[src/rtl/weight_ram_scheduler.sv]
// weightRAM row-read scheduler: round-robin grant, then a full row sweep.
// Optional WRAM_STALL_CNT_EN adds a saturating back-pressure counter.
module weight_ram_scheduler #(
  parameter int BITWIDTH   = 18,
  parameter int NROWS      = 16,
  parameter int ADDR_WIDTH = 4,
  parameter int NREQ       = 4
) (
  input  logic                      clock,
  input  logic                      reset,
  input  logic [NREQ-1:0]           req,
  output logic [NREQ-1:0]           grant,
  output logic [ADDR_WIDTH-1:0]     ram_address,
  input  logic [NROWS*BITWIDTH-1:0] ram_row,
  output logic [NROWS*BITWIDTH-1:0] row_data,
  output logic [ADDR_WIDTH-1:0]     row_index,
  output logic                      row_valid,
  input  logic                      row_ready,
  output logic                      sweep_done,
  output logic                      busy
`ifdef WRAM_STALL_CNT_EN
  ,
  output logic [15:0]               stall_count
`endif
);

  localparam int RW = (NREQ > 1) ? $clog2(NREQ) : 1;
  localparam logic [ADDR_WIDTH-1:0] LAST =
    ADDR_WIDTH'(NROWS - 1);

  typedef enum logic [1:0] {
    IDLE,
    FETCH,
    PRESENT
  } state_t;

  state_t state;
  state_t state_nx;

  logic [RW-1:0]   rr;
  logic [RW-1:0]   win;
  logic [NREQ-1:0] win_oh;
  logic            any_req;
  logic            xfer;
  logic            last_row;

  assign xfer     = (state == PRESENT) && row_valid && row_ready;
  assign last_row = (row_index == LAST);

  // Round-robin pick: scan above the last winner first, then wrap.
  always_comb begin
    win     = rr;
    win_oh  = '0;
    any_req = 1'b0;
    for (int j = 0; j < NREQ; j++) begin
      if (!any_req && j > int'(rr) && req[j]) begin
        any_req   = 1'b1;
        win       = RW'(j);
        win_oh    = '0;
        win_oh[j] = 1'b1;
      end
    end
    for (int j = 0; j < NREQ; j++) begin
      if (!any_req && j <= int'(rr) && req[j]) begin
        any_req   = 1'b1;
        win       = RW'(j);
        win_oh    = '0;
        win_oh[j] = 1'b1;
      end
    end
  end

  // State register.
  always_ff @(posedge clock or negedge reset) begin
    if (!reset) begin
      state <= IDLE;
    end else begin
      state <= state_nx;
    end
  end

  // Next-state decode.
  always_comb begin
    state_nx = state;
    unique case (state)
      IDLE: begin
        if (any_req) begin
          state_nx = FETCH;
        end
      end
      FETCH: begin
        state_nx = PRESENT;
      end
      PRESENT: begin
        if (xfer) begin
          state_nx = last_row ? IDLE : FETCH;
        end
      end
      default: begin
        state_nx = IDLE;
      end
    endcase
  end

  // Status outputs; sweep_done rides on the last-row transfer.
  always_comb begin
    sweep_done = xfer && last_row;
    busy       = (state != IDLE);
  end

  // Grant, address and captured-row registers.
  always_ff @(posedge clock or negedge reset) begin
    if (!reset) begin
      grant       <= '0;
      rr          <= RW'(NREQ - 1);
      ram_address <= '0;
      row_data    <= '0;
      row_index   <= '0;
      row_valid   <= 1'b0;
    end else begin
      unique case (state)
        IDLE: begin
          if (any_req) begin
            grant       <= win_oh;
            rr          <= win;
            ram_address <= '0;
          end
        end
        FETCH: begin
          row_data  <= ram_row;
          row_index <= ram_address;
          row_valid <= 1'b1;
        end
        PRESENT: begin
          if (xfer) begin
            row_valid <= 1'b0;
            if (last_row) begin
              grant <= '0;
            end else begin
              ram_address <= ram_address + ADDR_WIDTH'(1);
            end
          end
        end
        default: begin
          row_valid <= 1'b0;
        end
      endcase
    end
  end

`ifdef WRAM_STALL_CNT_EN
  // Count cycles a presented row waits on the consumer; saturate.
  always_ff @(posedge clock or negedge reset) begin
    if (!reset) begin
      stall_count <= '0;
    end else if (row_valid && !row_ready &&
                 stall_count != 16'hFFFF) begin
      stall_count <= stall_count + 16'd1;
    end
  end
`endif

endmodule

[config.mk]
export PLATFORM = asap7
export DESIGN_NAME = weight_ram_scheduler
export DESIGN_NICKNAME = d
export VERILOG_FILES = /design/src/rtl/weight_ram_scheduler.sv
export SDC_FILE = /design/constraint.sdc
export NUM_CORES = 1
export LEC_CHECK = 0
export ABC_AREA = 1
export BUFFER_PORTS_ARGS = -buffer_cell BUFx3_ASAP7_75t_R
export CORE_MARGIN = 1
export CORE_UTILIZATION = 37
export CORNER = WC
export DETAILED_ROUTE_END_ITERATION = 10
export GPL_TIMING_DRIVEN = 0
export HOLD_SLACK_MARGIN = 10.0
export PLACE_DENSITY_LB_ADDON = 0.08
export SKIP_LAST_GASP = 1
export SLEW_MARGIN = 25
export SYNTH_ARGS = -nofsm -noshare
export SYNTH_HDL_FRONTEND = slang
export SYNTH_SLANG_ARGS = --single-unit
[constraint.sdc]
# times in ps, capacitances in fF
create_clock -name clock -period 450 [get_ports clock]
set_input_delay 90 -clock clock [delete_from_list [all_inputs] [get_ports clock]]
set_output_delay 90 -clock clock [all_outputs]
set_load 5 [all_outputs]
* After elaboration in Yosys (flattened, before gate mapping)
Index checks and enable logic that the tools add are counted.
** Word-level totals
- Input port bits :: 295
- Register bits after elaboration :: 305
- Word-level logic and storage cells :: 87
** Cells by class
- Reduce and logical (&&, ||, !) cells :: 30
- Magnitude comparators :: 6
- Add/subtract/negate cells :: 1
- Equality and inequality tests :: 7
- Mux-type cells :: 35
- Bitwise gates (word level) :: 1
** Operators with widths (count)
- $mux 4 :: 11
- $mux 2 :: 10
- $pmux 4 s2 :: 2
- $logic_and 1x1->1 :: 15
- $mux 1 :: 9
- $ne 2x2->1 const B :: 4
- $reduce_and 4->1 :: 2
- $reduce_bool 7->1 :: 1
- $logic_not 1->1 :: 6
- $pmux 2 s3 :: 1
- $add 4x1->4 const B :: 1
- $eq 4x4->1 const B :: 1
- $gt 2x2->1 const A :: 2
- $le 2x2->1 const A :: 2
- $reduce_and 2->1 :: 2
- $reduce_bool 2->1 :: 2
- $mux 3 :: 1
- $pmux 1 s3 :: 1
- $reduce_and 3->1 :: 1
- $eq 2x1->1 const B :: 1
- $eq 2x2->1 const B :: 1
- $gt 1x2->1 const A :: 1
- $le 1x2->1 const A :: 1
- $logic_not 2->1 :: 1
- $not 1->1 :: 1

* Logic depth before layout (Yosys ltp)
Gate-level depths: netlist of run 1.
- Depth after elaboration :: 28
- Gate-level depth with buffers :: 10
- Mapped depth without buffers :: 8

* Worst setup path after synthesis of run 1
OpenSTA, ideal clock, no wires.
- Path kind :: register to register
- Start :: reg state[0]
- End :: reg grant[3]
- Period minus slack after synthesis :: 402.3 ps
- Cell stages (with the launch flop) :: 10
- Setup slack :: 47.7 ps
- Library setup time :: 36.7 ps
- Arrival time :: 365.6 ps
- Path buffers :: 1
- Data required time :: 413.3 ps
- Cell sequence :: DFFASRHQNx1 -> INVx2 -> NOR2x1 -> INVx1 -> AO21x1 -> INVx1 -> AOI21x1 -> BUFx6f -> NAND3x1 -> NAND2x2
** Between the ends
- Word-level cells in the longest chain between the ends :: 5
** RTL lines
- start, declared :: line 37 : state_t state;
- start signal, assigned :: line 78 : state <= state_nx;
- $eq 2x2->1 :: line 47, 121
- $logic_and 1x1->1 (2 in a row) :: line 47 : assign xfer = (state == PRESENT) && row_valid && row_ready;
- $ne 2x2->1 (no line)
- $reduce_and 4->1 (no line)
- end signal, assigned :: line 124 : grant <= win_oh;
- end, declared :: line 12 : output logic [NREQ-1:0] grant,
Parallel ways exist; a longest one is shown, timed or not.
A chain may end at the register's enable or synchronous reset.

* Worst setup path after layout of run 1
- Start :: reg row_index[1]
- End :: out sweep_done
** Between the ends
- Word-level cells in the longest chain between the ends :: 2
** RTL lines
- start, declared :: line 16 : output logic [ADDR_WIDTH-1:0] row_index,
- start signal, assigned :: line 131 : row_index <= ram_address;
- $eq 4x4->1 :: line 48 : assign last_row = (row_index == LAST);
- $logic_and 1x1->1 :: line 107 : sweep_done = xfer && last_row;
- end, declared :: line 19 : output logic sweep_done,
No other way between the ends.

==> reports/results.md, run 1 <==
| Stage | Result | Value |
| --- | --- | --- |
| timing | Transition time at the pin with the least slew margin | 161 ps |
| status | Violations in the final reports | setup timing |
| timing | Final critical path time including I/O delays and setup | 470 ps |
| clock network | TritonCTS clock tree | built |
| global route | Maximum number of pins on one net before global-route repair | 76 |
| worst setup path | Capturing element type of the critical path | output port |
| clock network | Clock Sink Count | 305 |
| worst setup path | Maximum fanout along the worst path | 2 |
| power and ir drop | Switching Power | 0.00174 W |
| floorplanning | Die area | 629 um2 |
| power and ir drop | Comb power frac | 59.4% |
| worst setup path | Count of buffer and inverter cells on the critical path | 2 |
| timing | Max Transition Viols Final | 0 |
| power and ir drop | P per Cell Area | 13400 mW/mm2 |
| route | Length of the first detailed-routing pass in iterations | 4 |
| clock network | Clock insertion delay at the later pin of the skew report | 124 ps |
| timing | Setup ws final | -20.4 ps |
| route | Via Count | 17682 |
| global route | Remaining Overflow, GRT | 0 |
| global route | Wire length of the first global-routing pass | 9.13 mm |
| synth | Leading area contributor after synthesis | DFFASRHQNx1 |
| layout | Commonest cells after routing, fill and taps aside | 600 x BUFx3, 385 x BUFx2, 309 x INVx1, 305 x DFFASRHQNx1, 305 x TIEHIx1 |
| timing | Final hold violation count | 0 |
| timing | Number of endpoints failing setup at the final stage | 1 |
| route | Sum of routed wire length over all layers | 6.33 mm |
| timing | Maximum achievable frequency | 2130 MHz |
| worst setup path | Data arrival at the endpoint of the critical path | 380 ps |
| floorplanning | Die outline height | 25.1 um |
| layout | Area grow syn2layout | 51.8% |
| route | Post-detailed-route count of antenna-violating nets | 0 |
| power and ir drop | Static Leak | 3070 nW |
| synth | Share of the yosys chip area belonging to registers | 58.7% |
| synth | Post-synth top area share | 58.7% |
| placed design | Post-placement cell count | 2457 |
| placed design | Final weighted congestion of routability-driven global placement | 0.592 |
| global route | Via count of the first global-routing pass | 16222 |
| route | DR vias/cell | 6.36 |
| clock network | Largest buffer count on any clock path | 3 |
| layout | Layout cell share with drive strength beyond 1 | 40.2% |
| power and ir drop | Max rail drop VDD | 4.08 mV |
| synth | Avg Inst Size Synth | 0.143 um2 |
| layout | Layout Nets | 2896 |
| floorplanning | Boundary Pins | 598 |
| power and ir drop | Clock network fraction of design power | 11.9% |
| worst setup path | Category of cells accounting for the largest share of critical-path delay | simple AND/OR/NAND/NOR gates |
| power and ir drop | Switch share | 43.3% |
| global route | Total GRT Usage | 11.6% |
| placed design | HPWL after detailed placement | 4.85 mm |
| floorplanning | Number of cell rows | 85 |
| clock network | Cell chosen for the clock root | BUFx8 |
| power and ir drop | Total power draw | 0.00401 W |
| route | Number of remaining DRC errors | 0 |
| placed design | Worst slack after detailed placement | -11.0 ps |
| synth | Syn Inst Count | 1382 |
| clock network | CTS clock-pin slew for the worst setup and hold paths | 23 ps |
| worst setup path | Crit path launch type | flop |
| timing | Hold Worst Slack | 14.4 ps |
| synth | Main area contributors after synthesis | DFFASRHQNx1 59%, AO21x1 13%, AND3x1 13%, INVx1 6.9%, BUFx2 3.6% |
| worst setup path | CP Class | flop to output port |
| worst setup path | Data required time at the worst endpoint | 360 ps |
| power and ir drop | Share of total power in sequential cells | 28.7% |
| route | 1st-iter DRT viols | 279 |
| synth | Mapped Area | 197 um2 |
| worst setup path | Cell with the largest stage delay on the worst path | DFFASRHQNx1 |
| worst setup path | Maximum cell stage delay along the critical path | 95 ps |
| placed design | Buffers on Ports | 597 |
| clock network | Maximum level of the CTS H-tree | 1 |
| floorplanning | Initial cell density of the core | 37.3% |
| route | Average wire per cell in the routed design | 2.28 um |
| layout | Non-filler cells, final | 2782 |
| power and ir drop | Internal Power | 0.00227 W |
| status | Run status | finished with violations |
| timing | Unrepaired setup endpoints after global routing | true |
| floorplanning | Die X | 25.1 um |
| timing | Worst relative slew slack | 49.7% |
| job | Max capacitance violation total | 0 |
| synth | Number of register bits inferred by synthesis | 305 |
| worst setup path | Ordered cell list for the critical path | INVx2 > AND4x2 > AND4x1 > BUFx3 |
| layout | ANT cells | 0 |
| synth | Distinct cells, synth | 22 |
| clock network | Number of buffers added by the clock tree synthesis step | 19 |
| layout | Most frequent standard cell in the layout excluding fill and tap cells | BUFx3 |
| timing | Part of the cycle the worst path needs | 105% |
| floorplanning | Core region area | 528 um2 |
| synth | Count of yosys warnings during synthesis | 1 |
| timing | Skew final | 11.4 ps |
| layout | Post-route core utilization | 56.6% |
| hold path | HP Class | input port to flop |
-- metal layers --
layer / track usage [%] / wire, um / up-vias
M7: 0 / 0 / -
M4: 5.75 / 923 / 403
M3: 21.9 / 2820 / 1344
M5: 4.70 / 443 / 2
M6: 0 / 0 / 0
M2: 25.4 / 2150 / 9429
M1: - / - / 6504
-- stage by stage --
stage / setup TNS (ps) / instance area (um2)
6_report: -20.4 / 299
2_1_floorplan: 0 / 210
3_5_place_dp: -63.7 / 269
3_3_place_gp: -93127 / 267
5_1_grt: -36.3 / 299
4_1_cts: -169 / 296
-- worst reg2reg max path, stage by stage, from the launching register on --
cell and delay (ps):
DFFASRHQNx1 112, INVx2 38, BUFx3 56, BUFx4f 56, BUFx2 62, AND3x1 54
AO21x1 29
-- registers in the layout, indices dropped and copies added (netlist names) --
name         count
ram_address      4
row_index        4
rr               2
state            2
row_data       288
grant            4
row_valid        1
-- cell type report --
class                      instances  area [um2]
buffer                           100        7.58
clock buffer                      27        6.81
clock inverter                     5       0.919
fill                            2901         229
inverter                         315        13.9
multi-input combinational        661        60.2
sequential                       305         116
tap                              170        4.96
tie                              305        13.3
timing repair buffer             894        75.7
-- worst paths after layout --
check | cells after the start | startpoint | end | slack, ps
max reg2reg | 6 | state[0]$_DFFE_PN0P_ | row_data[13]$_DFFE_PN0P_ | 11
min in group asynchronous | 3 | reset | row_data[39]$_DFFE_PN0P_ | 19
max in group asynchronous | 4 | reset | row_data[209]$_DFFE_PN0P_ | 271
min reg2reg | 2 | row_valid$_DFFE_PN0P_ | row_valid$_DFFE_PN0P_ | 98
max | 4 | row_index[1]$_DFFE_PN0P_ | sweep_done | -20
min | 3 | ram_row[254] | row_data[254]$_DFFE_PN0P_ | 14
-- cells in the mapped netlist --
master,instances
AO21x1,298
OA211x2,1
NOR3x1,2
INVx1,312
AND4x1,2
NAND3x1,13
OAI21x1,13
BUFx6f,2
BUFx3,1
AND3x1,293
TIEHIx1,1
DFFASRHQNx1,305
BUFx2,97
OA21x2,1
OR3x1,2
INVx2,3
NOR2x1,9
NAND2x2,9
NAND2x1,11
AND2x2,4
AOI22x1,1
AOI21x1,2
-- power groups by stage --
stage,Clock [W],Combinational [W],Sequential [W]
after floorplan,0,0.00160,0.00116
after global placement,0,0.00231,0.00117
after detailed placement,0,0.00232,0.00117
after CTS,0.000484,0.00237,0.00116
after global routing,0.000501,0.00248,0.00117
final,0.000477,0.00238,0.00115
-- timing repair --
action                                  CTS  global route
cloned                                    0             0
pin swaps                                 1             2
hold buffers                            249            30
endpoints found under the setup margin  167           239
hold endpoints to repair                289            30
setup buffers                             5             9
-- cells by family (layout without fill, tap and decap cells) --
group | Yosys count | count (layout) | synth area share (%)
buf+inv | 415 | 1341 | 10.8
simple gates | 345 | 345 | 16.2
compound gates | 316 | 316 | 14.3
flops | 305 | 305 | 58.7
other cells | 1 | 305 | 0.0222
Note: power is estimated with default switching activity, not from simulation.
==> run 2: changes to the inputs <==
Settings changed: CORE_UTILIZATION 37 to 51, TNS_END_PERCENT set to 5.
==> reports/results.md, run 2 (same netlist as run 1, synthesis figures left out) <==
| Stage | Result | Value |
| --- | --- | --- |
| status | Run status | finished with violations |
| status | Violations in the final reports | setup timing |
| timing | Final critical path time including I/O delays and setup | 486 ps |
| route | Length of the first detailed-routing pass in iterations | 4 |
| global route | Total GRT Usage | 15.3% |
| global route | Via count of the first global-routing pass | 17056 |
| timing | Skew final | 11.0 ps |
| clock network | TritonCTS clock tree | built |
| timing | Transition time at the pin with the least slew margin | 150 ps |
| timing | Setup ws final | -36.5 ps |
| job | Max capacitance violation total | 0 |
| timing | Part of the cycle the worst path needs | 108% |
| power and ir drop | Max rail drop VDD | 4.27 mV |
| clock network | Number of buffers added by the clock tree synthesis step | 38 |
| timing | Hold Worst Slack | 21.5 ps |
| timing | Maximum achievable frequency | 2060 MHz |
| global route | Wire length of the first global-routing pass | 9.04 mm |
| worst setup path | Crit path launch type | flop |
| layout | Most frequent standard cell in the layout excluding fill and tap cells | BUFx3 |
| power and ir drop | Switching Power | 0.00173 W |
| route | Number of remaining DRC errors | 0 |
| power and ir drop | Static Leak | 3090 nW |
| placed design | HPWL after detailed placement | 4.45 mm |
| power and ir drop | Switch share | 42.6% |
| layout | Summed area of non-filler cells in the final layout | 301 um2 |
| worst setup path | Maximum fanout along the worst path | 2 |
| clock network | Maximum level of the CTS H-tree | 2 |
| layout | Area grow syn2layout | 52.6% |
| power and ir drop | P per Cell Area | 13500 mW/mm2 |
| route | Wire length the detailed router placed on M2 | 1.71 mm |
| layout | Largest register by flop count | row_data |
| route | DR vias/cell | 6.50 |
| clock network | Cell chosen for the clock root | BUFx4 |
| power and ir drop | Internal Power | 0.00233 W |
| global route | Maximum number of pins on one net before global-route repair | 79 |
| power and ir drop | Total power draw | 0.00407 W |
| worst setup path | Maximum cell stage delay along the critical path | 87 ps |
| floorplanning | Number of cell rows | 72 |
| power and ir drop | Share of total power in sequential cells | 28.5% |
| floorplanning | Die area | 469 um2 |
| timing | Number of endpoints failing setup at the final stage | 3 |
| timing | Final hold violation count | 0 |
| worst setup path | CP Class | flop to output port |
| route | M3 wire length | 2.88 mm |
| route | Sum of routed wire length over all layers | 6.12 mm |
| worst setup path | Category of cells accounting for the largest share of critical-path delay | simple AND/OR/NAND/NOR gates |
| floorplanning | Die outline height | 21.7 um |
| placed design | Final weighted congestion of routability-driven global placement | 0.607 |
| layout | Commonest cells after routing, fill and taps aside | 603 x BUFx3, 403 x BUFx2, 309 x INVx1, 305 x DFFASRHQNx1, 305 x TIEHIx1 |
| worst setup path | Data required time at the worst endpoint | 360 ps |
| route | Routed wl M4 | 1.09 mm |
| clock network | CTS clock-pin slew for the worst setup and hold paths | 22 ps |
| layout | Non-filler cells, final | 2797 |
| worst setup path | Capturing element type of the critical path | output port |
| clock network | Clock insertion delay at the later pin of the skew report | 140 ps |
| worst setup path | Count of buffer and inverter cells on the critical path | 2 |
| worst setup path | Cell with the largest stage delay on the worst path | DFFASRHQNx1 |
| route | Via Count | 18191 |
| floorplanning | Die X | 21.7 um |
| global route | Remaining Overflow, GRT | 0 |
| timing | Worst relative slew slack | 53.2% |
| worst setup path | Ordered cell list for the critical path | INVx1 > AND4x2 > AND4x1 > BUFx3 |
| hold path | HP Class | input port to asynchronous set/reset pin |
| power and ir drop | Clock network fraction of design power | 13.1% |
| route | Post-detailed-route count of antenna-violating nets | 0 |
| layout | ANT cells | 0 |
| timing | Max Transition Viols Final | 0 |
| layout | Layout cell share with drive strength beyond 1 | 41.1% |
| layout | Layout Nets | 2923 |
| timing | Unrepaired setup endpoints after global routing | true |
| placed design | Cell area after placement | 269 um2 |
| placed design | Buffers on Ports | 597 |
| floorplanning | Boundary Pins | 598 |
| route | 1st-iter DRT viols | 501 |
| floorplanning | Core region area | 381 um2 |
| clock network | Largest buffer count on any clock path | 3 |
| placed design | Post-placement cell count | 2431 |
| clock network | Clock Sink Count | 305 |
| layout | Max FFs per register | 288 |
| route | Average wire per cell in the routed design | 2.19 um |
| power and ir drop | Comb power frac | 58.4% |
| worst setup path | Data arrival at the endpoint of the critical path | 396 ps |
| floorplanning | Initial cell density of the core | 51.7% |
-- run 2: changes by cell type in the layout (fill, tap and decap cells not counted), sizes merged --
cell	change
CKINVDC	-2
INV	-2
BUF	+45
-- run 2: final timing paths --
path	from	to	slack, ps	cells past startpoint
max	row_index[1]$_DFFE_PN0P_	sweep_done	-36	4
min	reset	row_data[274]$_DFFE_PN0P_	21	4
max reg2reg	state[1]$_DFFE_PN0P_	row_data[8]$_DFFE_PN0P_	12	6
min reg2reg	row_valid$_DFFE_PN0P_	row_valid$_DFFE_PN0P_	99	2
max in group asynchronous	reset	row_data[112]$_DFFE_PN0P_	199	6
min in group clock	ram_row[205]	row_data[205]$_DFFE_PN0P_	22	4
-- run 2: through the flow --
stage	setup TNS, ps	utilization [%]	setup WS [ps]
after detailed placement	0	70.5	4.38
after CTS	-376	78.8	-41.1
after global routing	-126	78.9	-55.9
after floorplan	0	-	47.7
after global placement	-82706	70.0	-460
final	-51.2	78.9	-36.5
-- run 2: layout make-up --
cell class	instances	area, um2
Tie cell	305	13.3
Clock buffer	64	9.70
Sequential cell	305	116
Fill cell	1706	80.5
Tap cell	144	4.20
Multi-Input combinational cell	661	60.1
Timing Repair Buffer	902	76.1
Buffer	100	7.58
Inverter	315	13.9
Clock inverter	1	0.0729
-- run 2: timing repair --
action | CTS | global route
endpoints found under the setup margin | 38 | 229
hold endpoints to repair | 444 | 1
pin swaps | 1 | 0
hold buffers | 293 | 1
setup buffers | 7 | 0
resized for setup | 5 | 9
gates cloned | 0 | 0
-- run 2: metal layers --
metal  share of wire, %  up-vias  global-route usage [%]
M1                    -     6572                       -
M2                   28     9301                    31.6
M3                   47     1874                    31.2
M4                   18      440                    7.36
M5                  7.1        4                    5.38
M6                    0        0                       0
M7                    0        -                       0
-- run 2: power by group through the flow --
stage | Clock (W) | Sequential [W] | Combinational, W
2_1_floorplan | 0 | 0.00116 | 0.00160
5_1_grt | 0.000555 | 0.00117 | 0.00245
3_5_place_dp | 0 | 0.00117 | 0.00230
6_report | 0.000531 | 0.00116 | 0.00238
3_3_place_gp | 0 | 0.00117 | 0.00228
4_1_cts | 0.000534 | 0.00116 | 0.00235
-- run 2: worst register-to-register path: stages, from the launching register on --
cell         delay [ps]
DFFASRHQNx1         104
BUFx2                50
BUFx3                50
BUFx3                58
BUFx2                61
AND3x1               49
AO21x1               31
==> run 3: changes to the inputs <==
Settings changed: CORE_ASPECT_RATIO set to 0.7, CORE_MARGIN 1 to unset, GPL_TIMING_DRIVEN 0 to unset.
==> reports/results.md, run 3 (same netlist as run 1, synthesis figures left out) <==
| Stage | Result | Value |
| --- | --- | --- |
| status | Run status | finished with violations |
| status | Violations in the final reports | setup timing |
| global route | Global-route M4 utilization | 7.29% |
| timing | Skew final | 8.89 ps |
| layout | Layout cell share with drive strength beyond 1 | 33.5% |
| floorplanning | Boundary Pins | 598 |
| layout | Layout Nets | 2639 |
| job | Max capacitance violation total | 0 |
| hold path | HP Class | input port to flop |
| clock network | Cell chosen for the clock root | BUFx8 |
| timing | Transition time at the pin with the least slew margin | 212 ps |
| clock network | Clock insertion delay at the later pin of the skew report | 120 ps |
| clock network | Maximum level of the CTS H-tree | 1 |
| power and ir drop | Static Leak | 2810 nW |
| worst setup path | Cell depth of the worst flop-to-flop path | 7 |
| route | Average wire per cell in the routed design | 2.40 um |
| clock network | Number of buffers added by the clock tree synthesis step | 17 |
| route | DR vias/cell | 6.96 |
| floorplanning | Core region area | 380 um2 |
| timing | Part of the cycle the worst path needs | 106% |
| worst setup path | CP Class | flop to output port |
| worst setup path | Data required time at the worst endpoint | 360 ps |
| timing | Number of endpoints failing setup at the final stage | 122 |
| global route | Via count of the first global-routing pass | 15102 |
| timing | Worst relative slew slack | 33.8% |
| timing | Unrepaired setup endpoints after global routing | true |
| route | Length of the first detailed-routing pass in iterations | 4 |
| layout | ANT cells | 0 |
| worst setup path | Endpoint of the worst-slack reg-to-reg timing path | row_data[75]$_DFFE_PN0P_ |
| route | Post-detailed-route count of antenna-violating nets | 0 |
| worst setup path | Data arrival at the endpoint of the critical path | 387 ps |
| worst setup path | Crit path launch type | flop |
| layout | Area grow syn2layout | 40.9% |
| placed design | Buffers on Ports | 597 |
| timing | Hold Worst Slack | 14.4 ps |
| layout | Post-route core utilization | 73.1% |
| hold path | Startpoint of the most critical hold path | ram_row[225] |
| layout | Largest register by flop count | row_data |
| worst setup path | Maximum fanout along the worst path | 2 |
| placed design | HPWL after detailed placement | 4.45 mm |
| global route | Global routing M2 resource utilization | 31.8% |
| layout | Max FFs per register | 288 |
| global route | Remaining Overflow, GRT | 0 |
| floorplanning | Number of cell rows | 60 |
| worst setup path | Start point of the critical path | state[0]$_DFFE_PN0P_ |
| route | Via Count | 17201 |
| worst setup path | Register-to-Register Setup Slack | -22 ps |
| power and ir drop | Max rail drop VDD | 6.40 mV |
| global route | GRT Max-Usage Layer | M2 |
| timing | Final critical path time including I/O delays and setup | 477 ps |
| floorplanning | Die area | 470 um2 |
| clock network | TritonCTS clock tree | built |
| layout | Commonest cells after routing, fill and taps aside | 610 x BUFx3, 309 x INVx1, 305 x DFFASRHQNx1, 305 x TIEHIx1, 298 x AO21x1 |
| timing | Setup ws final | -26.9 ps |
| worst setup path | Capturing element type of the critical path | output port |
| clock network | CTS clock-pin slew for the worst setup and hold paths | 26 ps |
| power and ir drop | P per Cell Area | 14100 mW/mm2 |
| global route | Total GRT Usage | 14.5% |
| global route | Wire length of the first global-routing pass | 8.62 mm |
| layout | Most frequent standard cell in the layout excluding fill and tap cells | BUFx3 |
| global route | Global routing usage on M3 | 27.2% |
| timing | Final hold violation count | 0 |
| worst setup path | Startpoint of the worst register-to-register path | state[0]$_DFFE_PN0P_ |
| clock network | Largest buffer count on any clock path | 3 |
| route | Number of remaining DRC errors | 0 |
| floorplanning | Initial cell density of the core | 51.9% |
| hold path | Hold endpoint | row_data[225]$_DFFE_PN0P_ |
| route | 1st-iter DRT viols | 610 |
| clock network | Clock Sink Count | 305 |
| hold path | Hold path cells | 3 |
| floorplanning | Die X | 25.5 um |
| global route | Maximum number of pins on one net before global-route repair | 100 |
| timing | Max Transition Viols Final | 0 |
| floorplanning | Die outline height | 18.4 um |
| placed design | Final weighted congestion of routability-driven global placement | 0.609 |
| timing | Maximum achievable frequency | 2100 MHz |
| route | Sum of routed wire length over all layers | 5.94 mm |
-- run 3: cell count changes in the layout (fill, tap and decap cells not counted), moves of 7 or more --
cell	delta
BUFx2	-294
BUFx8	-39
BUFx16f	+16
BUFx6f	+12
BUFx3	+7
-- run 3: what timing repair did --
item | CTS | global route
setup buffers | 8 | 2
pin swaps | 2 | 1
endpoints found under the hold margin | 69 | 80
endpoints found under the setup margin | 10 | 168
hold buffers | 7 | 80
-- run 3: how the worst max path moves through the flow --
stage	to
final	sweep_done
after global routing	sweep_done
after CTS	sweep_done
after detailed placement	ram_address[2]$_DFFE_PN0P_
after global placement	ram_address[1]$_DFFE_PN0P_
after floorplan	grant[3]$_DFFE_PN0P_
-- run 3: cell type report --
class / instances / area (um2)
clock inverter: 2 / 0.175
fill: 1959 / 102
multi-input combinational: 661 / 60.1
sequential: 305 / 116
tie: 305 / 13.3
tap: 120 / 3.50
clock buffer: 25 / 6.07
inverter: 315 / 13.9
timing repair buffer: 739 / 64.8
-- run 3: power breakdown --
group | switching (W) | total (W) | internal (W)
Combinational | 0.00140 | 0.00231 | 0.000914
Clock | 0.000210 | 0.000429 | 0.000219
Sequential | 0.0000930 | 0.00116 | 0.00107
-- run 3: metrics by stage --
stage / setup WS (ps) / instance area (um2) / power (W) / setup TNS (ps) / std cells
2_1_floorplan: 47.7 / 210 / 0.00276 / 0 / 1686
3_3_place_gp: 9.47 / 263 / 0.00342 / 0 / 2346
3_5_place_dp: -2.89 / 263 / 0.00343 / -12.8 / 2346
4_1_cts: -28.6 / 271 / 0.00387 / -229 / 2388
5_1_grt: -41.3 / 278 / 0.00401 / -2837 / 2472
6_report: -26.9 / 278 / 0.00390 / -1240 / 2472
-- run 3: worst max-delay path, stage by stage, from the launching register on --
cell	delay [ps]
DFFASRHQNx1	113
INVx6	21
NOR2x2	17
BUFx3	30
AND4x1	47
BUFx3	38
-- run 3: layer usage --
| metal | part of all wire [%] | wire length, um | vias to the layer above |
|---|---|---|---|
| M3 | 45 | 2690 | 1723 |
| M6 | 0.067 | 4 | 0 |
| M2 | 29 | 1740 | 9024 |
| M4 | 17 | 1020 | 463 |
| M5 | 8.0 | 475 | 4 |
| M1 | - | - | 5987 |
| M7 | 0 | 0 | - |
